## src/rtl/me_search_ctrl.sv

```systemverilog
// ---------------------------------------------------------------------------
// acc_pkg / me_search_ctrl
//
// acc_pkg holds the memory request/response and SAD result types shared by
// the accelerator blocks.
//
// me_search_ctrl is a full-search motion-estimation controller. It walks every
// candidate position (cx, cy) of the reference block inside the search window
// and streams PortNum pixels per cycle from both image memories. It builds a
// per-candidate sum of absolute differences and keeps the smallest SAD along
// with that candidate's top-left search-memory address.
//
// Ports
//   clk_i        in   clock
//   rst_ni       in   asynchronous active-low reset
//   start_i      in   start a full search; only sampled in IDLE
//   busy_o       out  high while beats are issued or the last one drains
//   done_o       out  one-cycle pulse; best_o is final from here on
//   smem_req_o   out  search memory request (read addresses; writes tied off)
//   smem_res_i   in   search memory data, one cycle after the address
//   rmem_raddr_o out  reference memory read addresses
//   rmem_rdata_i in   reference memory data, one cycle after the address
//   best_o       out  minimum SAD and its candidate address
// ---------------------------------------------------------------------------
package acc_pkg;
    localparam int SMemReadPortNum = 4;
    localparam int SMemAddrW       = 10;
    localparam int PixW            = 8;
    localparam int SadW            = 17;

    typedef struct packed {
        logic                                       write;
        logic [SMemAddrW-1:0]                       waddr;
        logic [PixW-1:0]                            wdata;
        logic [SMemReadPortNum-1:0][SMemAddrW-1:0]  raddr;
    } smem_req_t;

    typedef struct packed {
        logic [SMemReadPortNum-1:0][PixW-1:0] data;
    } smem_res_t;

    typedef struct packed {
        logic [SadW-1:0]      sad;
        logic [SMemAddrW-1:0] addr;
    } sad_t;
endpackage

module me_search_ctrl #(
    parameter int SImgSize = 31,
    parameter int RImgSize = 16,
    parameter int PortNum  = acc_pkg::SMemReadPortNum
) (
    input  logic                          clk_i,
    input  logic                          rst_ni,
    input  logic                          start_i,
    output logic                          busy_o,
    output logic                          done_o,
    output acc_pkg::smem_req_t            smem_req_o,
    input  acc_pkg::smem_res_t            smem_res_i,
    output logic [PortNum-1:0][7:0]       rmem_raddr_o,
    input  logic [PortNum-1:0][7:0]       rmem_rdata_i,
    output acc_pkg::sad_t                 best_o
);
    localparam int AW     = acc_pkg::SMemAddrW;
    localparam int SW     = acc_pkg::SadW;
    localparam int NCand  = SImgSize - RImgSize + 1;
    localparam int NBx    = RImgSize / PortNum;
    localparam int CW     = ($clog2(NCand) > 0) ? $clog2(NCand) : 1;
    localparam int RW     = ($clog2(RImgSize) > 0) ? $clog2(RImgSize) : 1;
    localparam int BW     = ($clog2(NBx) > 0) ? $clog2(NBx) : 1;
    localparam int BSW    = 8 + $clog2(PortNum);

    localparam logic [SW-1:0] SadInit = {SW{1'b1}};

    typedef enum logic [1:0] {
        S_IDLE  = 2'd0,
        S_RUN   = 2'd1,
        S_DRAIN = 2'd2,
        S_DONE  = 2'd3
    } state_t;

    state_t r_state;
    state_t w_state_nxt;

    // Scan counters: candidate position (cx, cy) and beat position inside the
    // block (bx = column group of PortNum pixels, ry = block row).
    logic [CW-1:0] r_cx;
    logic [CW-1:0] r_cy;
    logic [RW-1:0] r_ry;
    logic [BW-1:0] r_bx;

    logic          w_bx_last;
    logic          w_ry_last;
    logic          w_cx_last;
    logic          w_cy_last;
    logic          w_cand_last;
    logic          w_all_last;
    logic          w_run;

    logic [RW-1:0] w_rx;
    logic [AW-1:0] w_sbase;
    logic [7:0]    w_rbase;
    logic [AW-1:0] w_caddr;

    logic                r_vld_p1;
    logic                r_last_p1;
    logic [AW-1:0]       r_caddr_p1;

    logic [BSW-1:0]      w_beat_sum;
    logic [SW-1:0]       w_cand_sad;
    logic [SW-1:0]       r_acc;
    acc_pkg::sad_t       r_best;

    function automatic logic [7:0] abs_diff(input logic [7:0] a, input logic [7:0] b);
        return (a > b) ? (a - b) : (b - a);
    endfunction

    // -----------------------------------------------------------------------
    // Control FSM
    // -----------------------------------------------------------------------
    always_ff @(posedge clk_i or negedge rst_ni) begin
        if (!rst_ni) begin
            r_state <= S_IDLE;
        end else begin
            r_state <= w_state_nxt;
        end
    end

    always_comb begin
        w_state_nxt = r_state;
        busy_o      = 1'b0;
        done_o      = 1'b0;
        unique case (r_state)
            S_IDLE: begin
                if (start_i) begin
                    w_state_nxt = S_RUN;
                end
            end
            S_RUN: begin
                busy_o = 1'b1;
                if (w_all_last) begin
                    w_state_nxt = S_DRAIN;
                end
            end
            S_DRAIN: begin
                busy_o      = 1'b1;
                w_state_nxt = S_DONE;
            end
            S_DONE: begin
                done_o      = 1'b1;
                w_state_nxt = S_IDLE;
            end
            default: begin
                w_state_nxt = S_IDLE;
            end
        endcase
    end

    assign w_run       = (r_state == S_RUN);
    assign w_bx_last   = (r_bx == BW'(NBx - 1));
    assign w_ry_last   = (r_ry == RW'(RImgSize - 1));
    assign w_cx_last   = (r_cx == CW'(NCand - 1));
    assign w_cy_last   = (r_cy == CW'(NCand - 1));
    assign w_cand_last = w_bx_last & w_ry_last;
    assign w_all_last  = w_cand_last & w_cx_last & w_cy_last;

    // Nested raster counters; each level only moves when all inner levels wrap.
    always_ff @(posedge clk_i or negedge rst_ni) begin
        if (!rst_ni) begin
            r_bx <= '0;
            r_ry <= '0;
            r_cx <= '0;
            r_cy <= '0;
        end else if (r_state == S_IDLE) begin
            r_bx <= '0;
            r_ry <= '0;
            r_cx <= '0;
            r_cy <= '0;
        end else if (w_run) begin
            r_bx <= w_bx_last ? '0 : r_bx + 1'b1;
            if (w_bx_last) begin
                r_ry <= w_ry_last ? '0 : r_ry + 1'b1;
            end
            if (w_cand_last) begin
                r_cx <= w_cx_last ? '0 : r_cx + 1'b1;
            end
            if (w_cand_last && w_cx_last) begin
                r_cy <= w_cy_last ? '0 : r_cy + 1'b1;
            end
        end
    end

    // -----------------------------------------------------------------------
    // Stage p0: beat issue (address generation)
    // -----------------------------------------------------------------------
    assign w_rx    = RW'(r_bx * PortNum);
    assign w_sbase = (AW'(r_cy) + AW'(r_ry)) * AW'(SImgSize) + AW'(r_cx) + AW'(w_rx);
    assign w_rbase = 8'(r_ry) * 8'(RImgSize) + 8'(w_rx);
    assign w_caddr = AW'(r_cy) * AW'(SImgSize) + AW'(r_cx);

    always_comb begin
        smem_req_o       = '0;
        rmem_raddr_o     = '0;
        if (w_run) begin
            for (int p = 0; p < PortNum; p++) begin
                smem_req_o.raddr[p] = w_sbase + AW'(p);
                rmem_raddr_o[p]     = w_rbase + 8'(p);
            end
        end
    end

    // Beat sideband travels with the outstanding read so the data stage knows
    // whether the returning pixels are live and whether they close a candidate.
    always_ff @(posedge clk_i or negedge rst_ni) begin
        if (!rst_ni) begin
            r_vld_p1   <= 1'b0;
            r_last_p1  <= 1'b0;
            r_caddr_p1 <= '0;
        end else begin
            r_vld_p1   <= w_run;
            r_last_p1  <= w_run & w_cand_last;
            r_caddr_p1 <= w_caddr;
        end
    end

    // -----------------------------------------------------------------------
    // Stage p1: memory data returns, SAD accumulate and best tracking
    // -----------------------------------------------------------------------
    always_comb begin
        w_beat_sum = '0;
        for (int p = 0; p < PortNum; p++) begin
            w_beat_sum = w_beat_sum + BSW'(abs_diff(smem_res_i.data[p], rmem_rdata_i[p]));
        end
    end

    assign w_cand_sad = r_acc + SW'(w_beat_sum);

    always_ff @(posedge clk_i or negedge rst_ni) begin
        if (!rst_ni) begin
            r_acc       <= '0;
            r_best.sad  <= SadInit;
            r_best.addr <= '0;
        end else if (r_state == S_IDLE) begin
            r_acc <= '0;
            if (start_i) begin
                r_best.sad  <= SadInit;
                r_best.addr <= '0;
            end
        end else if (r_vld_p1) begin
            if (r_last_p1) begin
                r_acc <= '0;
                // Strict compare so an equal SAD keeps the earlier candidate.
                if (w_cand_sad < r_best.sad) begin
                    r_best.sad  <= w_cand_sad;
                    r_best.addr <= r_caddr_p1;
                end
            end else begin
                r_acc <= w_cand_sad;
            end
        end
    end

    assign best_o = r_best;

endmodule

```

## config.mk

```make
export PLATFORM = ihp-sg13g2
export DESIGN_NAME = me_search_ctrl
export DESIGN_NICKNAME = d
export VERILOG_FILES = /design/src/rtl/me_search_ctrl.sv
export SDC_FILE = /design/constraint.sdc
export NUM_CORES = 1
export LEC_CHECK = 0
export BUFFER_PORTS_ARGS = -buffer_cell sg13g2_buf_4
export CAP_MARGIN = 20
export CORE_MARGIN = 20
export CORE_UTILIZATION = 50
export CTS_CLUSTER_DIAMETER = 200
export DETAILED_ROUTE_END_ITERATION = 10
export PLACE_DENSITY = 0.77
export SETUP_SLACK_MARGIN = 0.02
export SYNTH_ARGS = -nofsm -noshare
export SYNTH_HDL_FRONTEND = slang
export SYNTH_SLANG_ARGS = --single-unit
export TNS_END_PERCENT = 20
```

## constraint.sdc

```tcl
create_clock -name clk_i -period 4.6 [get_ports clk_i]
set_input_delay 0.23 -clock clk_i [delete_from_list [all_inputs] [get_ports clk_i]]
set_output_delay 0.23 -clock clk_i [all_outputs]
set_load 0.01 [all_outputs]
```

==> run_results.csv, run 1 <==
group,metric,value,unit
synth,synth.distinct_cells,39,
layout,finalNonFillerCells,1995,
placement,place_inst,1938,
layout,utilization,56.3,%
clocking,numCtsBuffers,17,
die,row_count,53,
synth,yosys.area.top_type_share,16.1,%
drt,vias,13100,
timing,clock.fmax,0.230,GHz
drt,avgRoutedWirePerCell,24.3,um
synth,yosysTopAreaCell,"dfrbpq_1",
setup_path,crit_path_start_kind,"input port",
timing,relSlewSlack,84.4,%
timing,timing.final.ws_setup,257,ps
setup_path,reg2reg_slack,850,ps
die,ios,187,
layout,multi_input_area,14700,um2
die,core-area,41300,um2
clocking,clock_sinks,70,
setup_path,worst-setup-path-type,"input port to flip-flop",
layout,n_antenna_cell,0,
timing,rsz0062_at_grt,"true",
setup_path,path_delay_family,"simple AND/OR/NAND/NOR gates",
setup_path,cp_data_arrival_time,4530,ps
layout,fill_cells,2443,
power_and_ir_drop,vdd_drop_max,8830,uV
setup_path,cpMostUsedCell,"a221oi_1",
drt,ant_nets,0,
setup_path,crit_path_top_delay_cell,"and4_2",
power_and_ir_drop,power.leakage,1240,nW
placement,hpwl,39.8,mm
placement,port_buffers,162,
clocking,h-tree-depth,4,
die,dieArea,60600,um2
global_route,antenna_found_initial,0,
global_route,grt_pass1_vias,12600,
clocking,worstSkewPairLatency,300,ps
synth,ys.warnings.count,1,
layout,nets,2054,
setup_path,crit_buf_inv,6,
drt,wl_metal3,22.6,mm
drt,wl_metal4,2.23,mm
global_route,grt_max_degree,17,
setup_path,crit_path_end_kind,"flip-flop",
setup_path,r2r_end,"best_o[14]",
die,initial_core_util,51.5,%
placement,routabilityCongestion,0.616,
layout,area_growth,9.32,%
power_and_ir_drop,power_density,227,nW/um2
timing,drv_fanout,1,
setup_path,cp_slowest_stage_delay,280,ps
setup_path,cp_max_fo,8,
global_route,gr-total-overflow,0,
timing,fin_crit_sh,94.4,%
setup_path,r2r_start,"r_acc[0]",
synth,syn_inst,1910,
run_status,violations,"fanout limit",
layout,drive_gt1_share,10.8,%
timing,setup_violations,0,
synth,syn_area,21200,um2
clocking,cts.path.max_buffers,2,
synth,synth_area_per_cell,11.1,um2
clocking,cts_tree,"built",
drt,first_pass_iters,5,
layout,seq_area,3430,um2
drt,drt_wl_total,48.5,mm
clocking,cts_root_buffer,"buf_8",
synth,yosysSeqAreaShare,16.1,%
setup_path,r2r_cells,23,
clocking,ctsHoldBuffers,0,
timing,slew_violations,0,
drt,wl_metal2,23.6,mm
run,maxCapViolations,0,
timing,tightest_slew,390,ps
global_route,grt_pass1_wl,76.4,mm
die,tapCellCount,0,
power_and_ir_drop,total_power,5.26,mW
timing,finalClockSkew,10.5,ps
die,die_h,246,um
run_status,status,"finished with violations",
setup_path,required,4780,ps
drt,viasPerCell,6.55,
global_route,gr-usage-all-layers,10.1,%
drt,remaining_drc_errors,0,
timing,hold_viol,0,
min_path,hold_path_class,"input port to async pin",
timing,period_needed,4340,ps
placement,place_ws,-90.0,ps
die,dieWidth,246,um
synth,synth_seq_cells,70,
synth,ys_top_cells_by_area,"dfrbpq_1 16%, o21ai_1 7.5%, xnor2_1 7.1%",
drt,drtIter0Drc,872,
clocking,clk_pin_slew,30,ps
==> worst register-to-register path, delay by kind of cell (launching register included) <==
family	cells	stage delay, ps
AO/OA/AOI/OAI	6	890
flip-flops	1	200
XOR/XNOR	2	390
buffers and inverters	2	250
AND/OR/NAND/NOR	13	1890
==> sequential cells by signal, indices dropped and copies added, names as in the netlist <==
| signal | flops |
|---|---|
| r_vld_p1 | 1 |
| r_cx | 4 |
| r_cy | 4 |
| r_bx | 2 |
| r_caddr_p1 | 9 |
| best_o | 26 |
| r_last_p1 | 1 |
| r_acc | 17 |
| r_ry | 4 |
| r_state | 2 |
==> where the power goes <==
group	switching, mW	internal, mW
clock	0.220	0.526
combinational	2.08	1.40
sequential	0.0566	0.981
==> stage by stage <==
step	instance area (um2)	hold WS [ps]	TNS, ps
2_1_floorplan	21400	262	0
3_3_place_gp	22200	267	0
3_5_place_dp	22200	269	-827
4_1_cts	23000	120	0
5_1_grt	23200	116	-410
6_report	23200	127	0
==> worst max-delay path by stage <==
| stage | startpoint | endpoint | depth (start not counted) |
|---|---|---|---|
| floorplan | rmem_rdata_i[12] | best_o[7] | 38 |
| global placement | rmem_rdata_i[15] | best_o[14] | 27 |
| detailed placement | smem_res_i[14] | best_o[6] | 28 |
| CTS | smem_res_i[14] | best_o[6] | 28 |
| global route | smem_res_i[15] | best_o[3] | 29 |
| finish | smem_res_i[5] | best_o[14] | 29 |
==> layer usage <==
metal	track usage (%)	part of all wire [%]	vias to the layer above
Metal4	0.143	4.6	12
Metal3	17.1	47	493
Metal5	0	0.080	-
Metal1	-	-	6598
Metal2	24.1	49	5973
==> layout make-up <==
class | instances | area share (%)
multi-input combinational | 1449 | 63.4
timing repair buffer | 323 | 15.2
sequential | 70 | 14.8
clock buffer | 17 | 3.23
inverter | 102 | 2.39
tie | 24 | 0.750
clock inverter | 10 | 0.234
==> layout by cell type, fill, tap and decap left out, drive strengths merged <==
cell	n
nor4	29
a21oi	110
inv	112
o21ai	176
and3	42
nand4	21
buf	340
and2	59
xnor2	104
nor2b	43
or2	34
nor3	52
nor2	159
nand2	205
nand3b	11
dfrbpq	70
a221oi	60
tielo	24
or3	12
nand3	59
or4	14
a21o	43
xor2	54
a22oi	68
mux2	16
nand2b	59
and4	19
==> cell usage after synthesis (all sizes together) <==
| library cell | count |
|---|---|
| a21o | 43 |
| a21oi | 110 |
| a221oi | 60 |
| a22oi | 68 |
| and2 | 59 |
| and3 | 42 |
| and4 | 19 |
| buf | 288 |
| dfrbpq | 70 |
| inv | 102 |
| mux2 | 16 |
| nand2 | 205 |
| nand2b | 59 |
| nand3 | 59 |
| nand3b | 11 |
| nand4 | 21 |
| nor2 | 159 |
| nor2b | 43 |
| nor3 | 52 |
| nor4 | 29 |
| o21ai | 176 |
| or2 | 34 |
| or3 | 12 |
| or4 | 14 |
| tielo | 1 |
| xnor2 | 104 |
| xor2 | 54 |
==> what timing repair did <==
item                                    in CTS  in global routing
setup buffers                                0                 30
endpoints found under the setup margin       0                 35
gates resized for setup                      0                 15
==> cell families (layout without fill, tap and decap cells) <==
kind of cell | after synthesis | in the layout | share of synthesized area (%)
AO/OA/AOI/OAI | 457 | 457 | 22.5
XOR/XNOR | 158 | 158 | 10.8
buffers and inverters | 390 | 452 | 14.7
flip-flops | 70 | 70 | 16.1
multiplexers | 16 | 16 | 1.37
other | 1 | 24 | 0.0342
AND/OR/NAND/NOR | 818 | 818 | 34.5
Note: power is estimated with default switching activity, not from simulation.
==> inputs of run 2 (changes only) <==
--- a/config.mk
+++ b/config.mk
@@ -5,13 +5,13 @@
 export SDC_FILE = /design/constraint.sdc
 export NUM_CORES = 1
 export LEC_CHECK = 0
+export ABC_AREA = 1
 export BUFFER_PORTS_ARGS = -buffer_cell sg13g2_buf_4
-export CAP_MARGIN = 20
 export CORE_MARGIN = 20
 export CORE_UTILIZATION = 50
 export CTS_CLUSTER_DIAMETER = 200
 export DETAILED_ROUTE_END_ITERATION = 10
-export PLACE_DENSITY = 0.77
+export PLACE_DENSITY = 0.71
 export SETUP_SLACK_MARGIN = 0.02
 export SYNTH_ARGS = -nofsm -noshare
 export SYNTH_HDL_FRONTEND = slang
==> run_results.csv, run 2 <==
group,metric,value,unit
run_status,status,"finished with violations",
run_status,violations,"fanout limit",
clocking,worstSkewPairLatency,300,ps
placement,routabilityCongestion,0.569,
die,row_count,45,
global_route,grt_pass1_wl,52.3,mm
synth,yosysSeqAreaShare,22.3,%
setup_path,crit_path_top_delay_cell,"dfrbpq_1",
setup_path,reg2reg_slack,1130,ps
layout,n_antenna_cell,0,
synth,ys_top_cells_by_area,"dfrbpq_1 22%, nand2_1 13%, nor2_1 8.5%",
layout,final_cell_mix,"274 x nand2_1, 220 x inv_1, 179 x nor2_1",
synth,synth_ff_type,"dfrbpq_1",
run,maxCapViolations,0,
synth,yosysMostFrequentCell,"nand2_1",
die,dieArea,46400,um2
synth,syn_area,15400,um2
timing,rsz0062_at_grt,"false",
synth,ys.warnings.count,1,
setup_path,cpMostUsedCell,"inv_1",
timing,slew_violations,0,
timing,period_needed,4090,ps
layout,nets,1698,
drt,avgRoutedWirePerCell,19.8,um
clocking,clk_pin_slew,30,ps
clocking,h-tree-depth,4,
timing,fin_tns_setup,0,ps
synth,synth_commonest_cells,"274 x nand2_1, 210 x inv_1, 179 x nor2_1",
synth,synth.distinct_cells,36,
setup_path,cp_data_arrival_time,3860,ps
global_route,grt_max_degree,17,
clocking,numCtsBuffers,17,
drt,drtIter0Drc,319,
drt,ant_nets,0,
die,core-area,29700,um2
layout,fill_cells,1765,
clocking,cts_root_buffer,"buf_8",
drt,drt_wl_total,32.5,mm
global_route,grt_pass1_vias,8879,
synth,syn_inst,1460,
global_route,antenna_found_initial,0,
clocking,cts_tree,"built",
synth,synth_seq_cells,70,
drt,wl_metal3,13.0,mm
layout,final_common_cell,"nand2_1",
timing,hold_viol,0,
setup_path,cp_slowest_stage_delay,200,ps
timing,clock.fmax,0.245,GHz
layout,area_growth,19.3,%
min_path,hold_path_class,"input port to async pin",
placement,hpwl,27.9,mm
die,tapCellCount,0,
timing,fin_crit_sh,88.8,%
setup_path,cp_max_fo,8,
timing,finalClockSkew,7.62,ps
layout,drive_gt1_share,16.5,%
drt,remaining_drc_errors,0,
synth,yosysTopAreaCell,"dfrbpq_1",
die,initial_core_util,51.7,%
drt,viasPerCell,5.49,
timing,relSlewSlack,84.2,%
die,dieWidth,215,um
drt,wl_metal2,18.5,mm
layout,largest_reg_flops,26,
setup_path,worst-setup-path-type,"flip-flop to output pin",
die,die_h,215,um
die,ios,187,
synth,synth_area_per_cell,10.5,um2
global_route,gr-usage-all-layers,9.41,%
clocking,ctsHoldBuffers,0,
timing,drv_fanout,1,
global_route,gr-total-overflow,0,
clocking,clock_sinks,70,
placement,port_buffers,162,
timing,tightest_slew,395,ps
drt,first_pass_iters,4,
synth,yosys.area.top_type_share,22.3,%
drt,wl_metal4,1.03,mm
timing,setup_violations,0,
clocking,cts.path.max_buffers,2,
setup_path,required,4370,ps
drt,vias,9005,
setup_path,crit_path_start_kind,"flip-flop",
setup_path,crit_path_end_kind,"output pin",
run 2: cell types whose count changed in the layout (fill, tap and decap cells not counted), sizes merged, moves of 34 or more:
cell / delta
a221oi: -56
a22oi: -62
a21o: -34
nor3: -41
and2: -46
buf: -117
nand2: +128
and3: -42
nand3: +66
inv: +115
o21ai: -90
run 2: cell families after synthesis:
group	after synthesis	synth area share [%]
simple gates	775	41.6
buf+inv	294	12.5
compound gates	204	12.5
xor+xnor	112	10.6
flops	70	22.3
mux	4	0.472
other cells	1	0.0472
run 2: final cells by class:
type	instances	area [um2]	area share (%)
multi-input combinational	1095	10000	54.7
sequential	70	3430	18.7
timing repair buffer	206	2700	14.7
inverter	217	1200	6.54
clock buffer	17	749	4.09
tie	24	174	0.951
clock inverter	10	54.4	0.297
run 2: timing repair:
item | in CTS | in global routing
resized for setup | 0 | 11
setup endpoints to repair | 0 | 26
setup buffers | 0 | 4
endpoints found under the hold margin | 0 | 0
run 2: metrics by stage:
stage	cells	area [um2]	util [%]	worst slack (ps)	hold WS, ps
floorplan	1483	15500	-	972	267
global placement	1608	17500	58.7	324	280
detailed placement	1608	17500	58.7	222	284
CTS	1635	18300	61.4	397	117
global route	1639	18300	61.7	28.5	104
finish	1639	18300	61.7	515	128
run 2: worst paths after layout:
| check | cells past startpoint | to | start |
|---|---|---|---|
| min reg2reg | 2 | best_o[10] | best_o[10] |
| max | 28 | smem_req_o[39] | r_cy[1] |
| min in group clk_i | 3 | r_state[0] | start_i |
| min | 1 | best_o[26] | rst_ni |
| max in group asynchronous | 4 | r_acc[0] | rst_ni |
| max reg2reg | 32 | best_o[0] | r_acc[0] |
run 2: critical path: cells and delay by family (launching register included):
kind,cells,cell delay [ps]
flops,1,200
xor+xnor,8,1210
simple gates,6,630
buf+inv,8,720
compound gates,6,840
run 2: metal layers:
metal	up-vias	part of all wire, %	track usage [%]
Metal5	-	0.0092	0
Metal4	2	3.2	0.212
Metal3	161	40	13.8
Metal2	3948	57	24.8
Metal1	4894	-	-
Power of run 2 is not shown: default switching activity piles up to over one toggle a cycle in this logic, so the estimate is an artifact.
==> inputs of run 3 (changes only) <==
--- a/config.mk
+++ b/config.mk
@@ -6,7 +6,7 @@
 export NUM_CORES = 1
 export LEC_CHECK = 0
 export ABC_AREA = 1
-export BUFFER_PORTS_ARGS = -buffer_cell sg13g2_buf_4
+export BUFFER_PORTS_ARGS = -buffer_cell sg13g2_buf_2
 export CORE_MARGIN = 20
 export CORE_UTILIZATION = 50
 export CTS_CLUSTER_DIAMETER = 200
==> run_results.csv, run 3 (same netlist as run 2, synthesis figures left out) <==
group,metric,value,unit
run_status,status,"finished with violations",
run_status,violations,"fanout limit",
drt,drt_wl_total,32.2,mm
global_route,grt_max_degree,17,
setup_path,path_delay_family,"simple AND/OR/NAND/NOR gates",
global_route,antenna_found_initial,0,
timing,clock.fmax,0.242,GHz
setup_path,crit_path_end_kind,"flip-flop",
setup_path,crit_buf_inv,4,
global_route,gr-usage-all-layers,9.16,%
die,ios,187,
layout,area_growth,13.2,%
die,row_count,45,
layout,fill_cells,1796,
min_path,hold_path_class,"input port to async pin",
clocking,numCtsBuffers,17,
run,maxCapViolations,0,
drt,ant_nets,0,
drt,drtIter0Drc,393,
timing,fin_crit_sh,90.0,%
timing,rsz0062_at_grt,"true",
setup_path,r2r_cells,32,
layout,final_common_cell,"nand2_1",
placement,hpwl,27.6,mm
drt,remaining_drc_errors,0,
layout,drive_gt1_share,15.9,%
global_route,grt_pass1_wl,51.0,mm
setup_path,cp_max_fo,8,
clocking,worstSkewPairLatency,300,ps
setup_path,crit_path_top_delay_cell,"buf_1",
clocking,h-tree-depth,4,
timing,period_needed,4140,ps
clocking,cts_tree,"built",
setup_path,cp_slowest_stage_delay,250,ps
drt,viasPerCell,5.53,
clocking,cts_root_buffer,"buf_8",
layout,n_antenna_cell,0,
timing,drv_fanout,1,
setup_path,crit_path_start_kind,"input port",
timing,setup_violations,0,
die,dieArea,46400,um2
timing,relSlewSlack,81.6,%
placement,routabilityCongestion,0.573,
setup_path,required,4780,ps
die,dieWidth,215,um
drt,first_pass_iters,4,
die,core-area,29700,um2
setup_path,worst-setup-path-type,"input port to flip-flop",
setup_path,startpoint,"rmem_rdata_i[6]",
layout,nets,1697,
layout,largest_reg_flops,26,
clocking,cts.path.max_buffers,2,
timing,finalClockSkew,7.47,ps
clocking,ctsHoldBuffers,0,
timing,hold_viol,0,
placement,port_buffers,162,
timing,slew_violations,0,
setup_path,reg2reg_slack,1110,ps
layout,final_cell_mix,"274 x nand2_1, 220 x inv_1, 179 x nor2_1",
global_route,grt_pass1_vias,8532,
die,die_h,215,um
global_route,gr-total-overflow,0,
die,tapCellCount,0,
setup_path,r2r_start,"r_acc[0]",
drt,avgRoutedWirePerCell,19.7,um
die,initial_core_util,51.7,%
drt,vias,9063,
setup_path,cpMostUsedCell,"nand2_2",
clocking,clk_pin_slew,30,ps
setup_path,cp_data_arrival_time,4310,ps
clocking,clock_sinks,70,
setup_path,r2r_end,"best_o[18]",
timing,tightest_slew,460,ps
timing,fin_tns_setup,0,ps
-- run 3: cell types whose count changed in the layout (fill, tap and decap cells not counted), sizes merged --
cell / before / now
buf: 223 / 222
-- run 3: worst max-delay path by stage --
stage	slack, ps	cells past startpoint	endpoint
after detailed placement	220	46	best_o[18]
after global placement	370	40	best_o[18]
after global routing	4	47	best_o[23]
final	460	40	best_o[18]
after CTS	460	29	smem_req_o[39]
after floorplan	970	39	best_o[6]
-- run 3: per-layer routing --
| metal | track usage (%) | wire (um) | up-vias |
|---|---|---|---|
| Metal3 | 13.1 | 12800 | 179 |
| Metal2 | 24.8 | 18400 | 4001 |
| Metal1 | - | - | 4883 |
| Metal4 | 0 | 1050 | 0 |
| Metal5 | 0 | 0 | - |
-- run 3: stage by stage --
stage	utilization [%]	setup slack [ps]	instances	cell area, um2	hold WS, ps
2_1_floorplan	-	972	1483	15500	267
3_3_place_gp	55.7	375	1607	16600	278
3_5_place_dp	55.7	220	1607	16600	282
4_1_cts	58.4	465	1634	17400	161
5_1_grt	58.5	4.36	1638	17400	152
6_report	58.5	461	1638	17400	166
-- run 3: repair_timing --
item / in CTS / in global routing
resized for setup: 0 / 0
setup buffers: 0 / 4
setup endpoints to repair: 0 / 8
-- run 3: layout make-up --
cell class                      instances  area (um2)  share of cell area, %
Multi-Input combinational cell       1095       10000                   57.5
Inverter                              217        1200                   6.88
Sequential cell                        70        3430                   19.7
Tie cell                               24         174                   1.00
Clock inverter                         10        54.4                  0.313
Timing Repair Buffer                  205        1780                   10.2
Clock buffer                           17         749                   4.31
Power of run 3 is left out for the same reason.
